`src/rtl/btn_event_ctrl.sv`:
```
// Pushbutton controller: synchronize, debounce on a slow tick, and
// queue press events onto a round-robin valid/ready channel.
// Ports: clk, rst (async, active-high), btn_in (raw buttons),
//   btn_level (debounced levels), evt_valid/evt_id/evt_ready
//   (event channel), evt_drop (pulse when a press is lost).
module btn_event_ctrl #(
  parameter int NUM_BTN      = 5,
  parameter int TICK_DIV     = 65536,
  parameter int STABLE_TICKS = 20
) (
  input  logic               clk,
  input  logic               rst,
  input  logic [NUM_BTN-1:0] btn_in,
  output logic [NUM_BTN-1:0] btn_level,
  output logic               evt_valid,
  output logic [2:0]         evt_id,
  input  logic               evt_ready,
  output logic               evt_drop
);

  localparam int TW = (TICK_DIV > 1) ? $clog2(TICK_DIV) : 1;
  localparam int CW = $clog2(STABLE_TICKS + 1);

  logic [NUM_BTN-1:0] s1;
  logic [NUM_BTN-1:0] s2;
  logic [TW-1:0]      tcnt;
  logic               tick;
  logic [CW-1:0]      cnt     [NUM_BTN];
  logic [CW-1:0]      cnt_nxt [NUM_BTN];
  logic [NUM_BTN-1:0] level_nxt;
  logic [NUM_BTN-1:0] press;
  logic [NUM_BTN-1:0] pending;
  logic [NUM_BTN-1:0] pending_nxt;
  logic [NUM_BTN-1:0] clr;
  logic [2:0]         last;
  logic [2:0]         win;
  logic               found;
  logic               load;
  logic               take;
  logic               drop_nxt;
  int                 idx;

  assign tick = (tcnt == TW'(TICK_DIV - 1));

  always_comb begin
    level_nxt = btn_level;
    press     = '0;
    for (int i = 0; i < NUM_BTN; i++) begin
      cnt_nxt[i] = cnt[i];
      if (tick) begin
        if (s2[i] == btn_level[i]) begin
          cnt_nxt[i] = '0;
        end else if (cnt[i] == CW'(STABLE_TICKS - 1)) begin
          level_nxt[i] = s2[i];
          cnt_nxt[i]   = '0;
          press[i]     = s2[i];
        end else begin
          cnt_nxt[i] = cnt[i] + 1'b1;
        end
      end
    end
  end

  // Round-robin: first pending bit strictly after the last grant.
  always_comb begin
    found = 1'b0;
    win   = '0;
    idx   = 0;
    for (int k = 1; k <= NUM_BTN; k++) begin
      idx = (int'(last) + k) % NUM_BTN;
      if (!found && pending[idx]) begin
        found = 1'b1;
        win   = 3'(idx);
      end
    end
  end

  // A press on the bit being granted this cycle re-arms it cleanly,
  // so only presses on a bit that stays pending are dropped.
  always_comb begin
    load        = !evt_valid || evt_ready;
    take        = load && found;
    clr         = take ? (NUM_BTN'(1) << win) : '0;
    pending_nxt = (pending & ~clr) | press;
    drop_nxt    = |(press & pending & ~clr);
  end

  always_ff @(posedge clk or posedge rst) begin
    if (rst) begin
      s1        <= '0;
      s2        <= '0;
      tcnt      <= '0;
      btn_level <= '0;
      for (int i = 0; i < NUM_BTN; i++) cnt[i] <= '0;
      pending   <= '0;
      evt_valid <= 1'b0;
      evt_id    <= '0;
      evt_drop  <= 1'b0;
      last      <= 3'(NUM_BTN - 1);
    end else begin
      s1        <= btn_in;
      s2        <= s1;
      tcnt      <= tick ? '0 : tcnt + 1'b1;
      btn_level <= level_nxt;
      for (int i = 0; i < NUM_BTN; i++) cnt[i] <= cnt_nxt[i];
      pending   <= pending_nxt;
      evt_drop  <= drop_nxt;
      if (load) begin
        evt_valid <= found;
        if (found) begin
          evt_id <= win;
          last   <= win;
        end
      end
    end
  end

endmodule
```
`config.mk`:
```
export PLATFORM = ihp-sg13g2
export DESIGN_NAME = btn_event_ctrl
export DESIGN_NICKNAME = d
export VERILOG_FILES = /design/src/rtl/btn_event_ctrl.sv
export SDC_FILE = /design/constraint.sdc
export NUM_CORES = 1
export LEC_CHECK = 0
export BUFFER_PORTS_ARGS = -buffer_cell sg13g2_buf_4
export CAP_MARGIN = 20
export CORE_MARGIN = 17
export CORE_UTILIZATION = 30
export DETAILED_ROUTE_END_ITERATION = 6
export GPL_TIMING_DRIVEN = 0
export PLACE_DENSITY = 0.41
export SLEW_MARGIN = 5
export SYNTH_ARGS = -nofsm -noshare
export SYNTH_HDL_FRONTEND = slang
export SYNTH_SLANG_ARGS = --single-unit
```
`constraint.sdc`:
```
create_clock -name clk -period 2 [get_ports clk]
set_input_delay 0.1 -clock clk [delete_from_list [all_inputs] [get_ports clk]]
set_output_delay 0.1 -clock clk [all_outputs]
set_load 0.02 [all_outputs]
```
`ihp-sg13g2_excerpts/config.mk`:
```
# Excerpt of ihp-sg13g2/config.mk
# A value set with ?= is a default, which the design's own settings replace.
export DONT_USE_CELLS += \
sg13g2_lgcp_1 \
sg13g2_sighold \
sg13g2_slgcp_1 \
sg13g2_dfrbp_2
export IO_PLACER_V ?= Metal2
export IO_PLACER_H ?= Metal3
export MIN_ROUTING_LAYER    ?= Metal2
export MAX_ROUTING_LAYER    ?= Metal5
```
`ihp-sg13g2_excerpts/tech.lef`:
```
# Excerpt of ihp-sg13g2/lef/sg13g2_tech.lef
LAYER Metal2
  TYPE ROUTING ;
  DIRECTION VERTICAL ;
  PITCH 0.48 ;
  WIDTH 0.20 ;
END Metal2
LAYER Metal3
  TYPE ROUTING ;
  DIRECTION HORIZONTAL ;
  PITCH 0.42 ;
  WIDTH 0.20 ;
END Metal3
LAYER Metal4
  TYPE ROUTING ;
  DIRECTION VERTICAL ;
  PITCH 0.48 ;
  WIDTH 0.20 ;
END Metal4
LAYER Metal5
  TYPE ROUTING ;
  DIRECTION HORIZONTAL ;
  PITCH 0.42 ;
  WIDTH 0.20 ;
END Metal5
# Excerpt of ihp-sg13g2/lef/sg13g2_stdcell.lef
SITE CoreSite
  CLASS CORE ;
  SIZE 0.48 BY 3.78 ;
END CoreSite
```
`ihp-sg13g2_excerpts/setRC.tcl`:
```
# Excerpt of ihp-sg13g2/setRC.tcl
# Resistance in kohm and capacitance in pF, per um of wire. Final timing uses extracted values instead.
set_layer_rc -layer Metal2 -resistance 2.53519E-03 -capacitance 1.69121E-04
set_layer_rc -layer Metal3 -resistance 1.54329E-03 -capacitance 1.82832E-04
set_layer_rc -layer Metal4 -resistance 6.31424E-04 -capacitance 1.66454E-04
set_layer_rc -layer Metal5 -resistance 6.84051E-04 -capacitance 8.57431E-05
set_wire_rc -signal -resistance 2.07259E-03 -capacitance 1.73072E-04
set_wire_rc -clock -resistance 2.48603E-03 -capacitance 1.44812E-04
```
`ihp-sg13g2_excerpts/cells.lib`:
```
/* Excerpt of the cell library that the flow read, with its values unchanged. It holds, for a
   selection of cell families, the type with the most total area after synthesis of run 1. It also
   covers part of the worst setup path after layout of run 1. Delay tables are given for some arcs
   of that path, cut to the rows and columns near its slews and loads. Of an arc's conditions, only
   those that set its delay on the path are kept. Further tables are examples, with their first few
   index points only. Everything else is left out. */
/* ihp-sg13g2/lib/sg13g2_stdcell_typ_1p20V_25C.lib */
library (sg13g2_stdcell_typ_1p20V_25C) {
  delay_model : table_lookup;
  capacitive_load_unit (1,pf);
  leakage_power_unit : "1pW";
  time_unit : "1ns";
  voltage_unit : "1V";
  input_threshold_pct_fall : 50;
  input_threshold_pct_rise : 50;
  nom_temperature : 25;
  nom_voltage : 1.2;
  output_threshold_pct_fall : 50;
  output_threshold_pct_rise : 50;
  slew_lower_threshold_pct_fall : 20;
  slew_lower_threshold_pct_rise : 20;
  slew_upper_threshold_pct_fall : 80;
  slew_upper_threshold_pct_rise : 80;
  operating_conditions (sg13g2_stdcell_typ_1p20V_25C) {
    process : 1;
    temperature : 25;
    voltage : 1.2;
  }
  power_lut_template (POWER_7x7ds1) {
    variable_1 : input_transition_time;
    variable_2 : total_output_net_capacitance;
  }
  lu_table_template (TIMING_DELAY_7x7ds1) {
    variable_1 : input_net_transition;
    variable_2 : total_output_net_capacitance;
  }
  power_lut_template (passive_POWER_7x1ds1) {
    variable_1 : input_transition_time;
  }
  cell (sg13g2_a22oi_1) {
    area : 10.8486;
    pin (Y) {
      direction : "output";
      function : "!((A1*A2)+(B1*B2))";
      timing () {
        related_pin : "B1";
        timing_sense : negative_unate;
        timing_type : combinational;
        when : "(A1 * !A2)";
        cell_rise (TIMING_DELAY_7x7ds1) {
          index_1 ("0.0186, 0.0966, 0.174, 0.3294");
          index_2 ("0.001, 0.0234");
          values ( \
            "0.0570122, 0.189285", \
            "0.0875936, 0.225227", \
            "0.108453, 0.259634", \
            "0.1374, 0.321113" \
          );
        }
      }
    }
    pin (A1) {
      direction : "input";
      capacitance : 0.00310361;
      rise_capacitance : 0.00308057;
      fall_capacitance : 0.00312665;
    }
    pin (A2) {
      direction : "input";
      capacitance : 0.00309569;
      rise_capacitance : 0.00314706;
      fall_capacitance : 0.00304433;
    }
    pin (B1) {
      direction : "input";
      capacitance : 0.00303787;
      rise_capacitance : 0.00317505;
      fall_capacitance : 0.0029007;
    }
    pin (B2) {
      direction : "input";
      capacitance : 0.00301539;
      rise_capacitance : 0.00307879;
      fall_capacitance : 0.002952;
    }
  }
  cell (sg13g2_buf_2) {
    area : 9.072;
    pin (X) {
      direction : "output";
      function : "A";
      timing () {
        related_pin : "A";
        timing_sense : positive_unate;
        timing_type : combinational;
        cell_rise (TIMING_DELAY_7x7ds1) {
          index_1 ("0.0186, 0.0966, 0.174, 0.3294");
          index_2 ("0.001, 0.0468");
          values ( \
            "0.0560683, 0.126202", \
            "0.0935084, 0.164723", \
            "0.117733, 0.190429", \
            "0.152792, 0.229717" \
          );
        }
      }
    }
    pin (A) {
      direction : "input";
      capacitance : 0.00261926;
      rise_capacitance : 0.002663;
      fall_capacitance : 0.00257552;
    }
  }
  cell (sg13g2_dfrbpq_1) {
    area : 48.9888;
    cell_leakage_power : 510.516;
    pin (Q) {
      direction : "output";
      function : "IQ";
    }
    pin (CLK) {
      direction : "input";
      capacitance : 0.00276968;
      rise_capacitance : 0.00296935;
      fall_capacitance : 0.00253673;
      internal_power () {
        rise_power (passive_POWER_7x1ds1) {
          index_1 ("0.0186, 0.0966");
          values ( \
            "0.0110468, 0.0106605" \
          );
        }
      }
    }
    pin (D) {
      direction : "input";
      capacitance : 0.00141962;
      rise_capacitance : 0.00140953;
      fall_capacitance : 0.00142972;
    }
    pin (RESET_B) {
      direction : "input";
      capacitance : 0.00508666;
      rise_capacitance : 0.00509659;
      fall_capacitance : 0.00507838;
    }
    ff (IQ,IQN) {
      clear : "RESET_B'";
      clocked_on : "CLK";
      next_state : "D";
    }
  }
  cell (sg13g2_mux2_1) {
    area : 18.144;
    cell_leakage_power : 246.339;
    pin (X) {
      direction : "output";
      function : "(!S*A0)+(S*A1)";
    }
    pin (A0) {
      direction : "input";
      capacitance : 0.00278055;
      rise_capacitance : 0.00282301;
      fall_capacitance : 0.00273808;
    }
    pin (A1) {
      direction : "input";
      capacitance : 0.00288461;
      rise_capacitance : 0.0029269;
      fall_capacitance : 0.00284232;
    }
    pin (S) {
      direction : "input";
      capacitance : 0.00505031;
      rise_capacitance : 0.00509659;
      fall_capacitance : 0.00500403;
    }
  }
  cell (sg13g2_nand2_1) {
    area : 7.2576;
    cell_leakage_power : 81.2456;
    pin (Y) {
      direction : "output";
      function : "!(A*B)";
      internal_power () {
        related_pin : "B";
        rise_power (POWER_7x7ds1) {
          index_1 ("0.0186, 0.0966, 0.174");
          index_2 ("0.001, 0.0234");
          values ( \
            "0.00191815, 0.00206323", \
            "0.00176814, 0.00192937", \
            "0.00188254, 0.00186873" \
          );
        }
      }
    }
    pin (A) {
      direction : "input";
      capacitance : 0.00288593;
      rise_capacitance : 0.00292764;
      fall_capacitance : 0.00284422;
    }
    pin (B) {
      direction : "input";
      capacitance : 0.00297812;
      rise_capacitance : 0.00309603;
      fall_capacitance : 0.0028602;
    }
  }
  cell (sg13g2_nand3_1) {
    area : 9.072;
    pin (Y) {
      direction : "output";
      function : "!(A*B*C)";
      timing () {
        related_pin : "B";
        timing_sense : negative_unate;
        timing_type : combinational;
        cell_fall (TIMING_DELAY_7x7ds1) {
          index_1 ("0.0186, 0.0966");
          index_2 ("0.001, 0.0234");
          values ( \
            "0.0533148, 0.188643", \
            "0.0793009, 0.223065" \
          );
        }
      }
    }
    pin (A) {
      direction : "input";
      capacitance : 0.00287977;
      rise_capacitance : 0.00291574;
      fall_capacitance : 0.0028438;
    }
    pin (B) {
      direction : "input";
      capacitance : 0.00300949;
      rise_capacitance : 0.00311491;
      fall_capacitance : 0.00290407;
    }
    pin (C) {
      direction : "input";
      capacitance : 0.00297917;
      rise_capacitance : 0.00310025;
      fall_capacitance : 0.00285809;
    }
  }
  cell (sg13g2_nor2_1) {
    area : 7.2576;
    cell_leakage_power : 82.9235;
    pin (Y) {
      direction : "output";
      function : "!(A+B)";
    }
    pin (A) {
      direction : "input";
      capacitance : 0.00304068;
      rise_capacitance : 0.00301218;
      fall_capacitance : 0.00306918;
    }
    pin (B) {
      direction : "input";
      capacitance : 0.00291906;
      rise_capacitance : 0.00299277;
      fall_capacitance : 0.00284534;
    }
  }
  cell (sg13g2_o21ai_1) {
    area : 9.072;
    pin (Y) {
      direction : "output";
      function : "!((A1+A2)*B1)";
      timing () {
        related_pin : "A2";
        timing_sense : negative_unate;
        timing_type : combinational;
        cell_rise (TIMING_DELAY_7x7ds1) {
          index_1 ("0.0186, 0.0966");
          index_2 ("0.001, 0.0234");
          values ( \
            "0.0584838, 0.216364", \
            "0.0878974, 0.251992" \
          );
        }
      }
    }
    pin (A1) {
      direction : "input";
      capacitance : 0.00337155;
      rise_capacitance : 0.00346418;
      fall_capacitance : 0.00327892;
    }
    pin (A2) {
      direction : "input";
      capacitance : 0.0033406;
      rise_capacitance : 0.00352754;
      fall_capacitance : 0.00315366;
    }
    pin (B1) {
      direction : "input";
      capacitance : 0.00320963;
      rise_capacitance : 0.00329962;
      fall_capacitance : 0.00311964;
    }
  }
  cell (sg13g2_xnor2_1) {
    area : 14.5152;
    cell_leakage_power : 194.767;
    pin (Y) {
      direction : "output";
      function : "!(A^B)";
    }
    pin (A) {
      direction : "input";
      capacitance : 0.00562179;
      rise_capacitance : 0.00565498;
      fall_capacitance : 0.0055886;
    }
    pin (B) {
      direction : "input";
      capacitance : 0.00508831;
      rise_capacitance : 0.00510961;
      fall_capacitance : 0.00506701;
    }
  }
}
```
* Word-level counts from Yosys, hierarchy flattened
Index checks and enable logic that the tools add are counted.
** Storage, ports and cells
- Flip-flop bits (word level) :: 69
- Output and inout port bits :: 10
- Word-level logic and storage cells :: 131
- Input port bits :: 8
** Cells by class
- Mux-type cells :: 52
- Add/subtract/negate cells :: 11
- Bitwise operators :: 10
- Reduce and logical (&&, ||, !) cells :: 18
- Equal/unequal tests :: 11
- Divide/modulo/power cells :: 5
- Shift operators :: 1
- Order comparisons :: 5
** Operators with widths (count)
- less-than comparator 32 x 5 -> 1 bit (second input constant) :: 5
- remainder unit 32 x 4 -> 32 bit (second input constant) :: 5
- 2-to-1 mux 5 bit :: 11
- 2-to-1 mux 1 bit :: 30
- adder 5 x 1 -> 5 bit (second input constant) :: 5
- == test 5 bit (second input constant) :: 5
- adder 16 x 1 -> 16 bit (second input constant) :: 1
- == test 16 bit (second input constant) :: 1
- 2-to-1 mux 16 bit :: 1
- bitwise AND 5 bit :: 3
- binary-select mux 1 bit (select 3 bit) :: 5
- 2-to-1 mux 3 bit :: 5
- AND reduction 3 bit :: 5
- adder 3 x 2 -> 4 bit (second input constant) :: 2
- adder 3 x 3 -> 4 bit (second input constant) :: 2
- == test 1 bit :: 5
- logical AND 1 bit :: 5
- zero test 1 bit :: 5
- inverter 1 bit :: 5
- inverter 5 bit :: 1
- bitwise OR 5 bit :: 1
- OR reduction 5 bit :: 1
- left shift 1 x 3 -> 5 bit (first input constant) :: 1
- adder 3 x 1 -> 4 bit (second input constant) :: 1
- 2 further kinds :: 2

* Depth between registers and ports, before layout
Gate-level depths: netlist of run 1.
- Depth after elaboration :: 23
- Depth in mapped cells :: 10
- Gate-level depth less buffers :: 9

* Worst setup path before layout of run 1
Ideal clock, no wire load.
- Kind :: register to register
- Start point :: register tcnt[1]
- End point :: register evt_drop
- Slack :: 0.316 ns
- Arrival :: 1.562 ns
- Stages on the path, launching flop included :: 10
- Cells stage by stage :: dfrbpq_1 > and4_1 > and3_2 > nand4_1 > nor3_2 > nand3_1 > nor3_2 > and2_1 > nand3_1 > nand4_1
** On the way
- Word-level cells in the longest chain between the ends :: 5
** Ends and longest elaborated chain
- from (decl) :: RTL line 26 : logic [TW-1:0] tcnt;
- from (signal assigned) :: RTL line 103 : tcnt <= tick ? '0 : tcnt + 1'b1;
- == test 16 bit * :: RTL line 43 : assign tick = (tcnt == TW'(TICK_DIV - 1));
- 2-to-1 mux 1 bit :: RTL line 50 : if (tick) begin
- bitwise AND 5 bit * (2 in a row) :: RTL line 85 : drop_nxt = |(press & pending & ~clr);
- OR reduction 5 bit * :: RTL line 85
- net drop_nxt :: RTL line 40 : logic drop_nxt;
- to (signal assigned) :: RTL line 107 : evt_drop <= drop_nxt;
- to (decl) :: RTL line 18 : output logic evt_drop
Mark *: on every way through the listed nets, which the timed path passes. The rest lies on a longest branch.
A chain may end at the register's enable or synchronous reset.

* Use of the excerpt's cells after synthesis of run 1
** Instances and area
- dfrbpq_1 :: count 67, area 3282.2 sq um
- nand2_1 :: count 38, area 275.8 sq um
- mux2_1 :: count 15, area 272.2 sq um
- nor2_1 :: count 35, area 254.0 sq um
- xnor2_1 :: count 17, area 246.8 sq um
- o21ai_1 :: count 27, area 244.9 sq um
- a22oi_1 :: count 9, area 97.6 sq um
- nand3_1 :: count 10, area 90.7 sq um
- buf_2 :: count 3, area 27.2 sq um
- other types (22) :: count 171, area 1765.4 sq um
- all cells :: count 392, area 6556.9 sq um

* Worst setup path after layout of run 1, arc by arc
Extracted parasitics: loads include the wires, and delays are computed at the effective capacitance, not at the whole load.
** Start of the path
- Kind :: register to register
- Clock arrival at the launching flip-flop :: 0.2868 ns
** Arcs
- dfrbpq_1 :: arc CLK to Q, edges rise to rise, input wire delay 0.0000 ns, input transition 0.0269 ns, fanout 5, load 0.0224 pF, arc delay 0.2224 ns
- buf_1 :: arc A to X, edges rise to rise, input wire delay 0.0001 ns, input transition 0.0977 ns, fanout 3, load 0.0160 pF, arc delay 0.1274 ns
- buf_2 :: arc A to X, edges rise to rise, input wire delay 0.0002 ns, input transition 0.0739 ns, fanout 8, load 0.0416 pF, arc delay 0.1452 ns
- nand2b_1 :: arc B to Y, edges rise to fall, input wire delay 0.0002 ns, input transition 0.0940 ns, fanout 1, load 0.0045 pF, arc delay 0.0770 ns
- a22oi_1 :: arc B2 to Y, edges fall to rise, input wire delay 0.0000 ns, input transition 0.0464 ns, fanout 2, load 0.0072 pF, arc delay 0.0965 ns
- a21o_1 :: arc A2 to X, edges rise to rise, input wire delay 0.0000 ns, input transition 0.1004 ns, fanout 3, load 0.0133 pF, arc delay 0.1581 ns
- buf_1 :: arc A to X, edges rise to rise, input wire delay 0.0002 ns, input transition 0.0668 ns, fanout 3, load 0.0107 pF, arc delay 0.0988 ns
- and4_1 :: arc C to X, edges rise to rise, input wire delay 0.0001 ns, input transition 0.0530 ns, fanout 1, load 0.0049 pF, arc delay 0.1626 ns
- nor4_1 :: arc B to Y, edges rise to fall, input wire delay 0.0000 ns, input transition 0.0456 ns, fanout 1, load 0.0041 pF, arc delay 0.0495 ns
- o21ai_1 :: arc A2 to Y, edges fall to rise, input wire delay 0.0000 ns, input transition 0.0648 ns, fanout 2, load 0.0099 pF, arc delay 0.1401 ns
- buf_2 :: arc A to X, edges rise to rise, input wire delay 0.0001 ns, input transition 0.1322 ns, fanout 1, load 0.0104 pF, arc delay 0.1194 ns
- nand3_1 :: arc B to Y, edges rise to fall, input wire delay 0.0002 ns, input transition 0.0367 ns, fanout 2, load 0.0112 pF, arc delay 0.1218 ns
- a22oi_1 :: arc B1 to Y, edges fall to rise, input wire delay 0.0002 ns, input transition 0.1272 ns, fanout 1, load 0.0077 pF, arc delay 0.1384 ns
- nand4_1 :: arc A to Y, edges rise to fall, input wire delay 0.0001 ns, input transition 0.1136 ns, fanout 1, load 0.0058 pF, arc delay 0.1280 ns
** End of the path
- Arrival :: 2.0736 ns
- Data required time :: 2.1431 ns
- Slack :: 0.0695 ns

==> out/qor.txt, run 1 <==
Netlist Area Pre-Place = 6560 um2
Clock sinks = 67
Fillers = 1,330
Max VDD drop = 0.0287 V
Post-synthesis average cell area = 16.7 um2
Tightest Hold Check Type = in -> reg
Period utilization = 96.5%
Critical Path Sink Type = register
Port Buffers = 17
Unrepaired setup endpoints after global routing = yes
P per Cell Area = 630 nW/um2
Initial antenna violation count = 0
ANT cells = 0
Worst Setup Start Kind = register
MaxCap Viol Count = 0
Tapcell count = 0
Fmax achieved = 0.518 GHz
Final setup viols = 0
Core Region = 21,200 um2
Critical Path RT = 2140 ps
Global Route Usage Sum = 5.15%
Antenna Nets Post-Route = 0
Util after Layout = 39.5%
Seq/Total Area, Yosys = 50.1%
CP Class = reg -> reg
Net Count, Synth = 400
Crit path DAT = 2070 ps
Clock skew = 15.5 ps
Distinct cell type count after synthesis = 31
Full die area = 33,100 um2
First-pass GRT wire length = 19.2 mm
Yosys reg bits = 67
GRT Residual Overflow = 0
Commonest non-fill, non-tap cell in the layout = dfrbpq_1
Area grow syn2layout = 27.5%
Drt via density = 6.08
Max-fanout violation count = 1
P_leak = 852 nW
IO Pins = 18
Crit path max fanout = 8
Fraction of layout cells with a size suffix above 1 = 15.6%
Number of global-route vias before repair = 3,091
Clock tree buffer depth = 2
DR iter-0 viols = 141
DIE WIDTH = 182 um
Final instance area = 8360 um2
Worst Tran Pin Value = 279 ps
Fin crit period = 1930 ps
Routed WL per cell = 24.4 um
Synth Warn # = 1
RePlAce Congestion = 0.448
Placed instance area = 6940 um2
Clock transition at path regs = 30 ps
CTS Buf Count = 17
DRT Pass-1 Iters = 4
Pre-CTS setup slack = -384 ps
Final hold vios = 0
Synth Instances = 392
Commonest cells after routing, fill and taps aside = dfrbpq_1, buf_1, nand2_1
CTS tree = built
Worst setup margin = 69.5 ps
Routed vias = 3,046
Die H = 182 um
Largest net degree at the start of global routing = 17
Initial Utilization = 31.0%
Violated checks = fanout limit
DP HPWL = 8.75 mm
Max_slew headroom = 88.9%
H-Tree Depth = 4
Num rows = 38
Slew Limit Fails = 0
Status = complete, but fails checks
Final #Nets = 498
Clock latency on the worst-skew pair = 300 ps
Clk root buf = buf_8
DRT Wirelength = 12.2 mm
DRC = 0
==> logic make-up (layout without fill, tap and decap cells) <==
kind of cell	after synthesis	in the layout	share of synthesized area [%]
simple gates	173	173	24.2
flops	67	67	50.1
mux	15	15	4.15
xor+xnor	30	30	6.64
buf+inv	31	140	2.99
compound gates	76	76	12.0
==> stage by stage <==
step	cells	power [W]	hold WS (ps)	TNS, ps
global route	501	0.00552	65.0	-67.0
CTS	477	0.00506	31.9	0
floorplan	392	0.00284	132	0
finish	501	0.00526	60.8	0
detailed placement	428	0.00318	184	-1020
global placement	409	0.00316	184	-5830
==> final timing paths <==
check / from / to / slack, ps / cells after the start
max: evt_id[1]$_DFFE_PP0P_ / evt_drop$_DFF_PP0_ / 70 / 13
min: evt_ready / evt_valid$_DFFE_PP0P_ / 60 / 3
max reg2reg: evt_id[1]$_DFFE_PP0P_ / evt_drop$_DFF_PP0_ / 70 / 13
min reg2reg: s1[1]$_DFF_PP0_ / s2[1]$_DFF_PP0_ / 190 / 0
max in group asynchronous: rst / cnt[11]$_DFFE_PP0P_ / 1090 / 5
min in group asynchronous: rst / pending[1]$_DFF_PP0_ / 80 / 2
==> power breakdown <==
part | total [W] | switching (W) | internal (W)
sequential | 0.00199 | 0.0000567 | 0.00193
clock | 0.00171 | 0.000492 | 0.00121
combinational | 0.00157 | 0.000814 | 0.000758
total | 0.00526 | 0.00136 | 0.00390
==> critical path, cell delays in order, from the launching register on <==
cell and delay, ps:
dfrbpq_1 220, buf_1 130, buf_2 150, nand2b_1 80, a22oi_1 100, a21o_1 160, buf_1 100, and4_1 160
nor4_1 50, o21ai_1 140, buf_2 120, nand3_1 120, a22oi_1 140, nand4_1 130
==> Yosys cell counts <==
| master | count | area (um2) |
|---|---|---|
| dfrbpq_1 | 67 | 3280 |
| nand2_1 | 38 | 276 |
| nor2_1 | 35 | 254 |
| o21ai_1 | 27 | 245 |
| a21oi_1 | 21 | 191 |
| inv_1 | 19 | 103 |
| xnor2_1 | 17 | 247 |
| mux2_1 | 15 | 272 |
| nand2b_1 | 15 | 136 |
| a21o_1 | 13 | 165 |
| and2_1 | 13 | 118 |
| xor2_1 | 13 | 189 |
| nor2b_1 | 12 | 109 |
| nor3_1 | 12 | 109 |
| nand3_1 | 10 | 90.7 |
| a22oi_1 | 9 | 97.6 |
| buf_1 | 9 | 65.3 |
| nand4_1 | 7 | 76.2 |
| a221oi_1 | 6 | 87.1 |
| and3_1 | 5 | 63.5 |
| or3_1 | 5 | 63.5 |
| nand3b_1 | 4 | 50.8 |
| and4_1 | 3 | 43.5 |
| buf_2 | 3 | 27.2 |
| nor3_2 | 3 | 49.0 |
| or2_1 | 3 | 27.2 |
| nor4_1 | 2 | 21.8 |
| nor4_2 | 2 | 43.5 |
| or4_1 | 2 | 29.0 |
| and3_2 | 1 | 12.7 |
| nor2b_2 | 1 | 12.7 |
==> routing by layer <==
| layer | track usage [%] | routed length, um | vias up |
|---|---|---|---|
| Metal1 | - | - | 1621 |
| Metal2 | 12.5 | 6430 | 1360 |
| Metal3 | 8.56 | 5490 | 65 |
| Metal4 | 0 | 294 | 0 |
| Metal5 | 0 | 0 | - |
==> registers in the layout, summed over array words and instances (netlist names) <==
signal     flops
evt_drop       1
btn_level      5
s1             5
pending        5
evt_id         3
s2             5
tcnt          16
evt_valid      1
last           1
cnt           25
==> cell type report <==
| type | instances | area (um2) | area share [%] |
|---|---|---|---|
| flip-flops and latches | 67 | 3290 | 39.3 |
| multi-input cells | 294 | 3130 | 37.4 |
| repair buffers | 79 | 893 | 10.7 |
| clock buffers | 17 | 749 | 8.96 |
| plain buffers | 12 | 125 | 1.50 |
| inverters | 19 | 105 | 1.26 |
| clock inverters | 13 | 70.8 | 0.847 |
==> timing repair <==
action | CTS | global route
endpoints found under the setup margin | 11 | 17
setup buffers | 14 | 24
endpoints found under the hold margin | 5 | 0
pin swaps | 9 | 20
gates resized for setup | 14 | 25
hold buffers | 5 | 0
(Power assumes the default switching activity.)
==> run 2: changes to the inputs <==
- CTS_BUF_LIST: unset -> sg13g2_buf_4 sg13g2_buf_8
==> run 2 against run 1 <==
  * The run still ends with fanout limit unresolved
  * Worst setup slack improved by 0.87 ps
  * Sequential power about the same
  * Total power down 13%
  * Utilization shrank 1.8 points
  * Sequential cell count unchanged
  * Sequential share of layout area up 1.8 points
  * Largest cell class unchanged
==> out/qor.txt, run 2 (same netlist as run 1, synthesis figures left out) <==
Status = complete, but fails checks (unchanged)
Violated checks = fanout limit (unchanged)
Tapcell count = 0 (unchanged)
Commonest non-fill, non-tap cell in the layout = dfrbpq_1 (unchanged)
Drt via density = 6.08 (about the same)
Period utilization = 96.5% (about the same)
Fin crit period = 1930 ps (about the same)
Wl on Metal2 = 6.46 mm (was 6.43 mm)
Register area = 3290 um2 (unchanged)
ANT cells = 0 (unchanged)
Max VDD drop = 0.00814 V (was 0.0287 V)
Max reg flops = 25 (unchanged)
DP HPWL = 8.75 mm (unchanged)
Max_slew headroom = 88.6% (was 88.9%)
Largest register by flop count = cnt (unchanged)
Routed WL per cell = 24.3 um (was 24.4 um)
Worst Tran Pin Value = 285 ps (was 279 ps)
Clock skew = 17.1 ps (was 15.5 ps)
Clock tree buffer depth = 2 (unchanged)
DRC = 0 (unchanged)
Final instance area = 7990 um2 (was 8360 um2)
Antenna Nets Post-Route = 0 (unchanged)
P per Cell Area = 571 nW/um2 (was 630 nW/um2)
Crit path max fanout = 8 (unchanged)
Number of global-route vias before repair = 3,090 (was 3,091)
IO Pins = 18 (unchanged)
Critical Path Sink Type = register (unchanged)
Max-fanout violation count = 1 (unchanged)
Slew Limit Fails = 0 (unchanged)
Metal3 wire length = 5.49 mm (about the same)
CTS Buf Count = 17 (unchanged)
Area of the multi-input gates = 3130 um2 (unchanged)
Largest net degree at the start of global routing = 17 (unchanged)
Clock transition at path regs = 30 ps (about the same)
Routed vias = 3,042 (was 3,046)
MaxCap Viol Count = 0 (unchanged)
GRT Residual Overflow = 0 (unchanged)
Power, Total = 0.00456 W (was 0.00526 W)
First-pass GRT wire length = 19.2 mm (about the same)
Crit path DAT = 2010 ps (was 2070 ps)
Num rows = 38 (unchanged)
H-Tree Depth = 4 (unchanged)
P_leak = 862 nW (was 852 nW)
Core Region = 21,200 um2 (unchanged)
Global Route Usage Sum = 5.13% (was 5.15%)
Full die area = 33,100 um2 (unchanged)
Tightest Hold Check Type = in -> reg (unchanged)
DIE WIDTH = 182 um (unchanged)
DRT Wirelength = 12.2 mm (about the same)
Initial Utilization = 31.0% (unchanged)
Fraction of layout cells with a size suffix above 1 = 15.2% (was 15.6%)
Fillers = 1,363 (was 1,330)
Die H = 182 um (unchanged)
Final hold vios = 0 (unchanged)
Port Buffers = 17 (unchanged)
Unrepaired setup endpoints after global routing = yes (unchanged)
Critical Path RT = 2080 ps (was 2140 ps)
Initial antenna violation count = 0 (unchanged)
Clock sinks = 67 (unchanged)
Commonest cells after routing, fill and taps aside = dfrbpq_1, buf_1, nand2_1 (unchanged)
RePlAce Congestion = 0.448 (unchanged)
CTS tree = built (unchanged)
Routed length on Metal4 = 212 um (was 294 um)
Fmax achieved = 0.518 GHz (about the same)
Clock latency on the worst-skew pair = 230 ps (was 300 ps)
DR iter-0 viols = 141 (unchanged)
Area grow syn2layout = 21.8% (was 27.5%)
DRT Pass-1 Iters = 4 (unchanged)
Clk root buf = buf_8 (unchanged)
CP Class = reg -> reg (unchanged)
Placed instance area = 6940 um2 (unchanged)
Worst Setup Start Kind = register (unchanged)
Final setup viols = 0 (unchanged)
Final #Nets = 497 (was 498)
Top layer in use = Metal4 (unchanged)
Largest regs = cnt (25), tcnt (16) (unchanged)
[run 2: changes by cell type in the layout (fill, tap and decap cells not counted), sizes merged]
cell | before | now
buf | 103 | 102
[run 2: power by group]
part	switching, W	internal (W)
Clock	0.000395	0.000637
Sequential	0.0000584	0.00193
Combinational	0.000803	0.000740
[run 2: path summary, 6_finish.rpt]
check                           cells past startpoint  slack, ps               endpoint                   from
worst max register to register                     13         70     evt_drop$_DFF_PP0_  evt_id[1]$_DFFE_PP0P_
worst min-delay path                                3        130  evt_valid$_DFFE_PP0P_              evt_ready
worst min register to register                      0        190        s2[1]$_DFF_PP0_        s1[1]$_DFF_PP0_
max in group asynchronous                           5       1010    cnt[11]$_DFFE_PP0P_                    rst
min in group asynchronous                           2        140   pending[1]$_DFF_PP0_                    rst
worst max-delay path                               13         70     evt_drop$_DFF_PP0_  evt_id[1]$_DFFE_PP0P_
[run 2: repair_timing]
| item | CTS | global route |
|---|---|---|
| hold buffers | 5 | 0 |
| gates cloned | 0 | 0 |
| resized for setup | 14 | 23 |
| setup buffers | 14 | 24 |
| endpoints found under the setup margin | 11 | 19 |
| endpoints found under the hold margin | 5 | 0 |
| pin swaps | 9 | 19 |
[run 2: stage by stage]
stage,instances,TNS [ps],util [%],setup slack (ps),hold slack [ps]
after detailed placement,428,-1020,32.8,-384,184
after CTS,477,0,36.1,2.91,104
after global placement,409,-5830,32.1,-265,184
after global routing,500,-67.2,37.7,-67.2,134
after floorplan,392,0,-,316,132
final,500,0,37.7,70.4,127
[run 2: cell type report]
| type | count | area share (%) |
|---|---|---|
| buffer | 11 | 1.34 |
| clock buffer | 17 | 5.02 |
| clock inverter | 13 | 0.886 |
| inverter | 19 | 1.32 |
| multi-input combinational | 294 | 39.2 |
| sequential | 67 | 41.1 |
| timing repair buffer | 79 | 11.1 |
[run 2: per-layer routing]
layer | up-vias | GRT usage [%]
Metal1 | 1616 | -
Metal2 | 1370 | 12.3
Metal3 | 56 | 8.67
Metal4 | 0 | 0
Metal5 | - | 0
[run 2: worst max-delay path: stages (launching register included)]
cell	delay (ps)
dfrbpq_1	220
buf_1	130
buf_2	150
nand2b_1	80
a22oi_1	100
a21o_1	160
buf_1	100
and4_1	160
nor4_1	50
o21ai_1	140
buf_2	120
nand3_1	120
a22oi_1	140
nand4_1	130
==> run 3: changes to the inputs <==
- GPL_TIMING_DRIVEN: 0 -> unset
==> run 3 against run 2 <==
  * The run still ends with fanout limit unresolved
  * Design area shrank 2.8%
  * Die area stayed put
  * Sequential cell count stayed put
  * Combinational power down 9.7%
  * Clock skew shrank 12 ps
  * Final cell count is 2.0% lower
  * Critical path depth decreased by 1
  * Clock-buffer cell count unchanged
  * Sequential share of layout area is 1.2 points higher
  * Critical path type unchanged
==> out/qor.txt, run 3 (same netlist as run 1, synthesis figures left out) <==
Status = complete, but fails checks (unchanged)
Violated checks = fanout limit (unchanged)
DRT Pass-1 Iters = 4 (unchanged)
Max reg flops = 25 (unchanged)
MaxCap Viol Count = 0 (unchanged)
DRT Wirelength = 11.6 mm (was 12.2 mm)
Clock sinks = 67 (unchanged)
Routed WL per cell = 23.6 um (was 24.3 um)
Critical Path RT = 2090 ps (was 2080 ps)
Util after Layout = 36.7% (was 37.7%)
Num rows = 38 (unchanged)
Largest net degree at the start of global routing = 17 (unchanged)
Initial Utilization = 31.0% (unchanged)
Fin crit period = 1860 ps (was 1930 ps)
Clock tree buffer depth = 2 (unchanged)
Clock network fraction of total power = 23.6% (was 22.6%)
Largest regs = cnt (25), tcnt (16) (unchanged)
IO Pins = 18 (unchanged)
Worst reg2reg endpoint = evt_drop$_DFF_PP0_ (unchanged)
R2R Path Start = evt_id[0]$_DFFE_PP0P_ (was evt_id[1]$_DFFE_PP0P_)
Critical Path Max Stage Delay = 220 ps (about the same)
Cell Chain, Critical Path = buf_2 > nor2b_1 > buf_1 > a21oi_1 > mux2_1 > or3_1 > a21o_1 > o21ai_1 > buf_1 > nand3_1 > a22oi_1 > nand4_1 (was buf_1 > buf_2 > nand2b_1 > a22oi_1 > a21o_1 > buf_1 > and4_1 > nor4_1 > o21ai_1 > buf_2 > nand3_1 > a22oi_1 > nand4_1)
Final #Nets = 487 (was 497)
DR iter-0 viols = 136 (was 141)
Worst setup margin = 136 ps (was 70.4 ps)
Clock latency on the worst-skew pair = 220 ps (was 230 ps)
Clock skew = 5.56 ps (was 17.1 ps)
CP Class = reg -> reg (unchanged)
DP HPWL = 8.62 mm (was 8.75 mm)
Slowest cell on crit path = dfrbpq_2 (was dfrbpq_1)
Core Region = 21,200 um2 (unchanged)
Full die area = 33,100 um2 (unchanged)
Initial antenna violation count = 0 (unchanged)
First-pass GRT wire length = 18.9 mm (was 19.2 mm)
Max_slew headroom = 88.5% (was 88.6%)
Fmax achieved = 0.536 GHz (was 0.518 GHz)
Number of global-route vias before repair = 3,151 (was 3,090)
Psw = 0.00123 W (was 0.00126 W)
CTS tree = built (unchanged)
Clk root buf = buf_8 (unchanged)
Crit path max fanout = 7 (was 8)
Period utilization = 93.2% (was 96.5%)
Final hold vios = 0 (unchanged)
Commonest cells after routing, fill and taps aside = dfrbpq_1, buf_1, nand2_1 (unchanged)
Die H = 182 um (unchanged)
CP most frequent cell = buf_1
RePlAce Congestion = 0.447 (was 0.448)
Max VDD drop = 0.00303 V (was 0.00814 V)
Port Buffers = 17 (unchanged)
Critical Path Sink Type = register (unchanged)
Fraction of layout cells with a size suffix above 1 = 12.0% (was 15.2%)
ANT cells = 0 (unchanged)
CTS Buf Count = 17 (unchanged)
Worst Setup Start Kind = register (unchanged)
Crit path DAT = 1950 ps (was 2010 ps)
Setup TNS Final = 0 ps (unchanged)
Largest register by flop count = cnt (unchanged)
Area grow syn2layout = 18.4% (was 21.8%)
Routed vias = 3,021 (was 3,042)
Slew Limit Fails = 0 (unchanged)
Unrepaired setup endpoints after global routing = no (was yes)
Drt via density = 6.17 (was 6.08)
Hold path cells = 3 (unchanged)
Sequential group share of total power = 45.0% (was 43.5%)
Max-fanout violation count = 1 (unchanged)
Commonest non-fill, non-tap cell in the layout = dfrbpq_1 (unchanged)
Antenna Nets Post-Route = 0 (unchanged)
Reg2reg path depth = 12 (was 13)
Clock transition at path regs = 30 ps (about the same)
GRT Residual Overflow = 0 (unchanged)
Tightest Hold Check Type = in -> reg (unchanged)
Final setup viols = 0 (unchanged)
Worst Tran Pin Value = 287 ps (was 285 ps)
R2R setup slack = 140 ps (was 70 ps)
Tapcell count = 0 (unchanged)
DRC = 0 (unchanged)
H-Tree Depth = 4 (unchanged)
Pre-CTS setup slack = 21.6 ps (was -384 ps)
Sw Ratio = 27.6% (was 27.5%)
DIE WIDTH = 182 um (unchanged)
P per Cell Area = 571 nW/um2 (about the same)
Top Family by Delay on Critical Path = simple AND/OR/NAND/NOR gates (unchanged)
Hold Path Origin = evt_ready (unchanged)
Global Route Usage Sum = 4.95% (was 5.13%)
Logic pwr share = 31.4% (was 33.8%)
P_leak = 875 nW (was 862 nW)
Critical path buffers and inverters = 3 (was 4)
Internal Power = 0.00321 W (was 0.00330 W)
WHS Endpoint = evt_valid$_DFFE_PP0P_ (unchanged)
[run 3: metal layers]
metal | routed length [um] | track usage, % | up-vias
Metal1 | - | - | 1593
Metal5 | 0 | 0 | -
Metal3 | 5430 | 8.39 | 30
Metal4 | 105 | 0 | 0
Metal2 | 6040 | 11.8 | 1398
[run 3: timing repair]
item,CTS,global route
hold buffers,5,0
endpoints found under the setup margin,0,15
setup buffers,0,6
resized for setup,0,10
endpoints found under the hold margin,5,0
[run 3: layout make-up]
type                            count  area, um2
Multi-Input combinational cell    294       3100
Fill cell                        1363      13400
Clock buffer                       17        401
Sequential cell                    67       3290
Clock inverter                     13       70.8
Timing Repair Buffer               80        804
Inverter                           19        103
[run 3: worst max-delay path by stage]
stage / from / endpoint / slack [ps] / cells after the start
finish: evt_id[0]$_DFFE_PP0P_ / evt_drop$_DFF_PP0_ / 140 / 12
global route: evt_id[0]$_DFFE_PP0P_ / evt_drop$_DFF_PP0_ / 7 / 12
CTS: evt_id[0]$_DFFE_PP0P_ / evt_drop$_DFF_PP0_ / 20 / 11
detailed placement: evt_id[0]$_DFFE_PP0P_ / evt_drop$_DFF_PP0_ / 20 / 11
global placement: evt_id[0]$_DFFE_PP0P_ / evt_drop$_DFF_PP0_ / 70 / 11
floorplan: tcnt[1]$_DFF_PP0_ / evt_drop$_DFF_PP0_ / 320 / 9
[run 3: worst register-to-register path: stages (launching register included)]
cell,delay [ps]
dfrbpq_2,220
buf_2,130
nor2b_1,160
buf_1,110
a21oi_1,30
mux2_1,120
or3_1,180
a21o_1,150
o21ai_1,200
buf_1,130
nand3_1,100
a22oi_1,110
nand4_1,100
[run 3: through the flow]
step                hold slack [ps]  cell area (um2)  cells  power [W]
global placement                185             7140    449    0.00333
global route                    148             7760    490    0.00467
detailed placement              184             7140    449    0.00330
floorplan                       132             6560    392    0.00284
finish                          152             7760    490    0.00443
CTS                             138             7690    484    0.00437
[run 3: power by group through the flow]
stage          Clock (W)  Combinational (W)  Sequential, W
2_1_floorplan          0           0.000854        0.00198
3_3_place_gp           0            0.00133        0.00201
3_5_place_dp           0            0.00129        0.00201
4_1_cts          0.00107            0.00131        0.00199
5_1_grt          0.00113            0.00154        0.00200
6_report         0.00105            0.00139        0.00200
